$ cat config.mk
export PLATFORM = ihp-sg13g2
export DESIGN_NAME = sync_fifo_param_flat
export DESIGN_NICKNAME = d
export VERILOG_FILES = /design/src/rtl/sync_fifo_param_if.sv /design/src/rtl/sync_fifo_param.sv /design/src/flat_wrapper.sv
export SDC_FILE = /design/constraint.sdc
export NUM_CORES = 2
export LEC_CHECK = 0
export CELL_PAD_IN_SITES_DETAIL_PLACEMENT = 1
export CELL_PAD_IN_SITES_GLOBAL_PLACEMENT = 1
export CORE_MARGIN = 22
export CORE_UTILIZATION = 55
export CTS_CLUSTER_SIZE = 7
export DETAILED_ROUTE_END_ITERATION = 8
export DONT_BUFFER_PORTS = 1
export GPL_TIMING_DRIVEN = 0
export PLACE_DENSITY_LB_ADDON = 0.1
export SLEW_MARGIN = 15
export SYNTH_ARGS = -nofsm -noshare
export SYNTH_HDL_FRONTEND = slang
export SYNTH_SLANG_ARGS = --single-unit
$ cat constraint.sdc
create_clock -name clk -period 1.8 [get_ports clk]
set_input_delay 0.18 -clock clk [delete_from_list [all_inputs] [get_ports clk]]
set_output_delay 0.18 -clock clk [all_outputs]
set_load 0.01 [all_outputs]
$ cat src/rtl/sync_fifo_param_if.sv
// sync_fifo_param_if: handshake/status bundle between a FIFO and the logic using it.
//   master: drives w_en, data_in, r_en, err_clr; observes data, flags, errors, level
//   slave : the FIFO side (inverse directions)
interface sync_fifo_param_if #(
    parameter int DATA_WIDTH = 8,
    parameter int DEPTH      = 256
);
    localparam int ADDR_W = $clog2(DEPTH);
    logic                  w_en;
    logic [DATA_WIDTH-1:0] data_in;
    logic                  r_en;
    logic [DATA_WIDTH-1:0] data_out;
    logic                  full;
    logic                  empty;
    logic                  half_full;
    logic                  half_empty;
    logic                  almost_full;
    logic                  almost_empty;
    logic                  write_error;
    logic                  read_error;
    logic                  err_clr;
    logic                  ovf_sticky;
    logic                  unf_sticky;
    logic [ADDR_W:0]       level;
    modport master (
        output w_en, data_in, r_en, err_clr,
        input  data_out, full, empty, half_full, half_empty, almost_full, almost_empty,
               write_error, read_error, ovf_sticky, unf_sticky, level
    );
    modport slave (
        input  w_en, data_in, r_en, err_clr,
        output data_out, full, empty, half_full, half_empty, almost_full, almost_empty,
               write_error, read_error, ovf_sticky, unf_sticky, level
    );
endinterface

$ cat src/rtl/sync_fifo_param.sv
// sync_fifo_param: single-clock FIFO with occupancy count, thresholds, sticky errors, optional FWFT.
//   clk   : clock, rising edge
//   rst_n : asynchronous active-low reset
//   bus   : sync_fifo_param_if.slave (write/read requests, data, status flags, level)
module sync_fifo_param #(
    parameter int DATA_WIDTH = 8,
    parameter int DEPTH      = 256,
    parameter int FWFT       = 0,
    parameter int AF_THRESH  = DEPTH - 4,
    parameter int AE_THRESH  = 4
) (
    input  logic               clk,
    input  logic               rst_n,
    sync_fifo_param_if.slave   bus
);
    localparam int ADDR_W = $clog2(DEPTH);
    localparam int LW     = ADDR_W + 1;

    if (DEPTH < 4 || (DEPTH & (DEPTH - 1)) != 0) begin : g_bad_depth
        $error("sync_fifo_param: DEPTH must be a power of 2 and >= 4");
    end
    if (AE_THRESH < 0 || AE_THRESH >= AF_THRESH || AF_THRESH > DEPTH) begin : g_bad_thresh
        $error("sync_fifo_param: need 0 <= AE_THRESH < AF_THRESH <= DEPTH");
    end

    logic [DATA_WIDTH-1:0] mem [DEPTH];
    logic [ADDR_W-1:0]     wptr, rptr;
    logic [ADDR_W:0]       level_q, level_d;
    logic                  wr_acc, rd_acc;
    logic [DATA_WIDTH-1:0] rd_q;
    logic                  full_q, empty_q, hf_q, he_q, af_q, ae_q;
    logic                  werr_q, rerr_q, ovf_q, unf_q;

    // Acceptance uses only the registered flags: no bypass between read and write.
    always_comb begin
        wr_acc  = bus.w_en && !full_q;
        rd_acc  = bus.r_en && !empty_q;
        level_d = level_q + LW'(wr_acc) - LW'(rd_acc);
    end

    always_ff @(posedge clk) begin
        if (wr_acc) mem[wptr] <= bus.data_in;
    end

    // Flags are derived from the next level so they move on the same edge as the access.
    always_ff @(posedge clk or negedge rst_n) begin
        if (!rst_n) begin
            wptr    <= '0;
            rptr    <= '0;
            level_q <= '0;
            rd_q    <= '0;
            full_q  <= 1'b0;
            empty_q <= 1'b1;
            hf_q    <= 1'b0;
            he_q    <= 1'b1;
            af_q    <= 1'b0;
            ae_q    <= 1'b1;
            werr_q  <= 1'b0;
            rerr_q  <= 1'b0;
            ovf_q   <= 1'b0;
            unf_q   <= 1'b0;
        end else begin
            if (wr_acc) wptr <= wptr + ADDR_W'(1);
            if (rd_acc) begin
                rptr <= rptr + ADDR_W'(1);
                rd_q <= mem[rptr];
            end
            level_q <= level_d;
            full_q  <= level_d == LW'(DEPTH);
            empty_q <= level_d == '0;
            hf_q    <= level_d >= LW'(DEPTH / 2);
            he_q    <= level_d <  LW'(DEPTH / 2);
            af_q    <= level_d >= LW'(AF_THRESH);
            ae_q    <= level_d <= LW'(AE_THRESH);
            werr_q  <= bus.w_en && full_q;
            rerr_q  <= bus.r_en && empty_q;
            // A new error in the same cycle as err_clr keeps the sticky set.
            ovf_q   <= (bus.w_en && full_q) || (ovf_q && !bus.err_clr);
            unf_q   <= (bus.r_en && empty_q) || (unf_q && !bus.err_clr);
        end
    end

    // In FWFT mode the head word is shown live; rd_q keeps the last popped word for when empty.
    assign bus.data_out     = (FWFT != 0 && !empty_q) ? mem[rptr] : rd_q;
    assign bus.full         = full_q;
    assign bus.empty        = empty_q;
    assign bus.half_full    = hf_q;
    assign bus.half_empty   = he_q;
    assign bus.almost_full  = af_q;
    assign bus.almost_empty = ae_q;
    assign bus.write_error  = werr_q;
    assign bus.read_error   = rerr_q;
    assign bus.ovf_sticky   = ovf_q;
    assign bus.unf_sticky   = unf_q;
    assign bus.level        = level_q;
endmodule

$ cat src/flat_wrapper.sv
// flat-port wrapper written by rule: the top's interface ports become plain ports
module sync_fifo_param_flat 
#(
    parameter int DATA_WIDTH = 8,
    parameter int DEPTH      = 256,
    parameter int FWFT       = 0,
    parameter int AF_THRESH  = DEPTH - 4,
    parameter int AE_THRESH  = 4
)
  (clk, rst_n, bus_w_en, bus_data_in, bus_r_en, bus_err_clr, bus_data_out, bus_full, bus_empty, bus_half_full, bus_half_empty, bus_almost_full, bus_almost_empty, bus_write_error, bus_read_error, bus_ovf_sticky, bus_unf_sticky, bus_level);
  sync_fifo_param_if #(.DATA_WIDTH(DATA_WIDTH), .DEPTH(DEPTH)) bus_i ();
  input  logic clk;
  input  logic rst_n;
  input wire logic [$bits(bus_i.w_en)-1:0] bus_w_en;
  input wire logic [$bits(bus_i.data_in)-1:0] bus_data_in;
  input wire logic [$bits(bus_i.r_en)-1:0] bus_r_en;
  input wire logic [$bits(bus_i.err_clr)-1:0] bus_err_clr;
  output wire logic [$bits(bus_i.data_out)-1:0] bus_data_out;
  output wire logic [$bits(bus_i.full)-1:0] bus_full;
  output wire logic [$bits(bus_i.empty)-1:0] bus_empty;
  output wire logic [$bits(bus_i.half_full)-1:0] bus_half_full;
  output wire logic [$bits(bus_i.half_empty)-1:0] bus_half_empty;
  output wire logic [$bits(bus_i.almost_full)-1:0] bus_almost_full;
  output wire logic [$bits(bus_i.almost_empty)-1:0] bus_almost_empty;
  output wire logic [$bits(bus_i.write_error)-1:0] bus_write_error;
  output wire logic [$bits(bus_i.read_error)-1:0] bus_read_error;
  output wire logic [$bits(bus_i.ovf_sticky)-1:0] bus_ovf_sticky;
  output wire logic [$bits(bus_i.unf_sticky)-1:0] bus_unf_sticky;
  output wire logic [$bits(bus_i.level)-1:0] bus_level;
  assign bus_i.w_en = bus_w_en;
  assign bus_i.data_in = bus_data_in;
  assign bus_i.r_en = bus_r_en;
  assign bus_i.err_clr = bus_err_clr;
  assign bus_data_out = bus_i.data_out;
  assign bus_full = bus_i.full;
  assign bus_empty = bus_i.empty;
  assign bus_half_full = bus_i.half_full;
  assign bus_half_empty = bus_i.half_empty;
  assign bus_almost_full = bus_i.almost_full;
  assign bus_almost_empty = bus_i.almost_empty;
  assign bus_write_error = bus_i.write_error;
  assign bus_read_error = bus_i.read_error;
  assign bus_ovf_sticky = bus_i.ovf_sticky;
  assign bus_unf_sticky = bus_i.unf_sticky;
  assign bus_level = bus_i.level;
  sync_fifo_param #(.DATA_WIDTH(DATA_WIDTH), .DEPTH(DEPTH), .FWFT(FWFT), .AF_THRESH(AF_THRESH), .AE_THRESH(AE_THRESH)) u_core (.clk(clk), .rst_n(rst_n), .bus(bus_i));
endmodule
==> results.toml <==
[floorplan]
rows = 150
die_width_um = 613
start_util = 0.552
nWellTaps = 0
boundaryPins = 40
die_h_um = 613
coreArea_um2 = 323000
dieArea_um2 = 376000

[clock_network]
cts_tree = "done"
cts_max_level = 6
clock_sink_count = 2091
clock_latency_ns = 0.48
cts_buffers = 380
cts.clk_slew.worst_paths_ns = 0.03
cts_buffer_depth = 4
cts_root_buf = "buf_16"

[yosys]
synth-seq-cells = 2091
yosysMostFrequentCell = "mux2_1"
ys.flop_type = "dfrbpq_1"
avgSynthCellArea_um2 = 26.8
synth.area.top_cells = "dfrbpq_1 (58%), mux2_1 (21%), mux4_1 (11%)"
synthDistinctLibCells = 36
yosysWarnings = 1
netlist_area_um2 = 178000
synth_cells = 6648
synth_top_cell_by_area = "dfrbpq_1"
synth-seq-area-share = 0.575
synth.top_cells.by_count = "mux2_1 (2104), dfrbpq_1 (2091), mux4_1 (522)"
synth_top_area_frac = 0.575

[global_route]
grt_antenna_before_repair = 21
track_usage = 0.218
overflow = 0
grt_pass1_wl_um = 844000
grt_start_max_net_pins = 44
first_global_vias = 70600

[critical_path]
rr_worst_depth = 13
crit_buf_inv = 6
r2r-start = "u_core.rptr[2]$_DFFE_PN0P_"
cp-end-kind = "flop"
r2r_slack_ns = -0.77
criticalPathCategory = "reg2reg"
rr_endpoint = "u_core.bus.data_out[1]$_DFFE_PN0P_"
crit_slowest_cell = "buf_4"
cp_data_required_time_ns = 2.14
cp_cell_sequence = "buf_8 > buf_16 > buf_8 > nor2b_1 > buf_1 > buf_2 > buf_4 > a221oi_1 > a21oi_1 > a221oi_1 > a21o_2 > a221oi_1 > o21ai_1"
critical_path.max_stage_delay_ns = 0.24
path_max_fanout = 8
critPathMostFrequentCell = "a221oi_1"
path_delay_family = "compound AO/OA/AOI/OAI gates"
crit_path_start_kind = "flop"
critical_path_arrival_ns = 2.90

[timing]
maxSlewViolCount = 0
rsz0062_at_grt = "yes"
tightest_slew_ns = 0.778
setup_violations = 637
tns_ns = -36.94
holdWs_ns = 0.180
drv_fanout = 4
relSlewSlack = 0.690
clock_skew_ns = 0.0265
fin_crit_ns = 2.57
hold_viol = 0
fin_crit_sh = 1.43
fmax_mhz = 390
setup_ws_ns = -0.766

[drt]
routed_wirelength_um = 676000
wl_per_cell_um = 69.0
drt-pass1-iter-count = 5
drtAntennaViolNets = 0
drc = 0
num_vias = 74700
vias_per_cell = 7.63
drtIter0Drc = 9556

[placed_design]
place_inst = 9133
detailed_place_hpwl_um = 483000
gp_routability_congestion = 0.606
pre_cts_ws_ns = -3.60
port-buffer-count = 0

[finish]
fillCellCount = 15800
layout-drive-gt1-share = 0.137
areaGrowthSynthToFinish_pct = 28.0
stdcell_count = 9791
nNetsFinal = 9770

[min_path]
hold_start = "bus_w_en"
hold_depth = 2
hp-class = "in2reg"
hold_path_end = "u_core.bus.write_error$_DFF_PN0_"

[power_and_ir_drop]
leakage_uw = 6.97
vdd_drop_max_mv = 26.3
powerDensity_nw_per_um2 = 846
finalPower_uw = 193000

[outcome]
violations = "fanout limit, setup timing"
outcome = "finished, violations left"

[job]
cap_violations = 0
[routing by layer]
| metal | wire length [um] | vias up | track usage |
|---|---|---|---|
| Metal5 | 22500 | - | 0.0162 |
| Metal4 | 89300 | 1016 | 0.0663 |
| Metal3 | 283000 | 5843 | 0.344 |
| Metal2 | 281000 | 37100 | 0.461 |
| Metal1 | - | 30700 | - |
[worst reg2reg max path, stage delays in order, from the launching register on]
cell	delay (ns)
dfrbpq_2	0.20
buf_8	0.09
buf_16	0.08
buf_8	0.07
nor2b_1	0.13
buf_1	0.21
buf_2	0.23
buf_4	0.24
a221oi_1	0.12
a21oi_1	0.23
a221oi_1	0.24
a21o_2	0.24
a221oi_1	0.23
o21ai_1	0.11
[through the flow]
stage / util / area [um^2]
floorplan: - / 193000
global placement: 0.598 / 193000
detailed placement: 0.608 / 196000
CTS: 0.699 / 225000
global route: 0.707 / 228000
finish: 0.707 / 228000
[sequential cells by signal (all words and copies together), names as in the netlist, 8 cells and up]
name                 cells
u_core.mem            2048
u_core.rptr              8
u_core.bus.level         9
u_core.bus.data_out      8
u_core.wptr              8
[worst max-delay path by stage]
stage,depth (start not counted),from,end
after floorplan,10,u_core.rptr[0]$_DFFE_PN0P_,u_core.bus.data_out[0]$_DFFE_PN0P_
after global placement,10,u_core.rptr[1]$_DFFE_PN0P_,u_core.bus.data_out[0]$_DFFE_PN0P_
after detailed placement,14,u_core.rptr[1]$_DFFE_PN0P_,u_core.bus.data_out[0]$_DFFE_PN0P_
after CTS,12,u_core.rptr[0]$_DFFE_PN0P_,u_core.bus.data_out[1]$_DFFE_PN0P_
after global routing,10,u_core.rptr[4]$_DFFE_PN0P_,u_core.bus.data_out[1]$_DFFE_PN0P_
final,13,u_core.rptr[2]$_DFFE_PN0P_,u_core.bus.data_out[1]$_DFFE_PN0P_
[cells in the final DEF (no fill, tap or decap), types with 28 or more instances in the layout]
cell type	n
nor2b_1	33
a221oi_1	50
nor2_1	162
nor3_1	38
buf_16	606
buf_1	679
nand2_1	153
nand2_2	28
tiehi	2048
mux4_1	522
buf_2	248
a21oi_1	34
nor2_2	28
buf_4	137
o21ai_1	144
mux2_1	2096
a22oi_1	70
buf_8	222
nand2b_1	138
nand3_1	57
dfrbpq_1	2086
[logic make-up (layout without fill, tap and decap cells)]
group	Yosys count	after routing	synth area share
other	1	2062	0.0000408
and+or+nand+nor	757	757	0.0356
xor gates and xnor gates	27	27	0.00220
buffers and inverters	834	1916	0.0426
AOI/OAI and AO/OA	312	312	0.0182
muxes	2626	2626	0.326
DFF	2091	2091	0.575
[final cells by class]
type / count / area, um^2 / area share
tie: 2048 / 14900 / 0.0652
sequential: 2091 / 102000 / 0.449
clock buffer: 401 / 18200 / 0.0798
inverter: 17 / 111 / 0.000485
timing repair buffer: 704 / 12300 / 0.0538
buffer: 793 / 11500 / 0.0506
multi-input combinational: 3722 / 68500 / 0.301
antenna: 14 / 76.2 / 0.000334
clock inverter: 1 / 7.26 / 0.0000318
[power breakdown]
part	total, uW	internal, uW	switching [uW]
Combinational	66500	31700	34800
Sequential	77700	74300	3470
Clock	48700	32400	16300
[repair_timing]
item / in CTS / in global routing
setup buffers: 170 / 85
resized for setup: 1114 / 249
hold buffers: 6 / 0
setup endpoints to repair: 2044 / 1610
endpoints found under the hold margin: 58 / 0
pin swaps: 82 / 72
No activity file was read; power rests on OpenSTA's default activity.
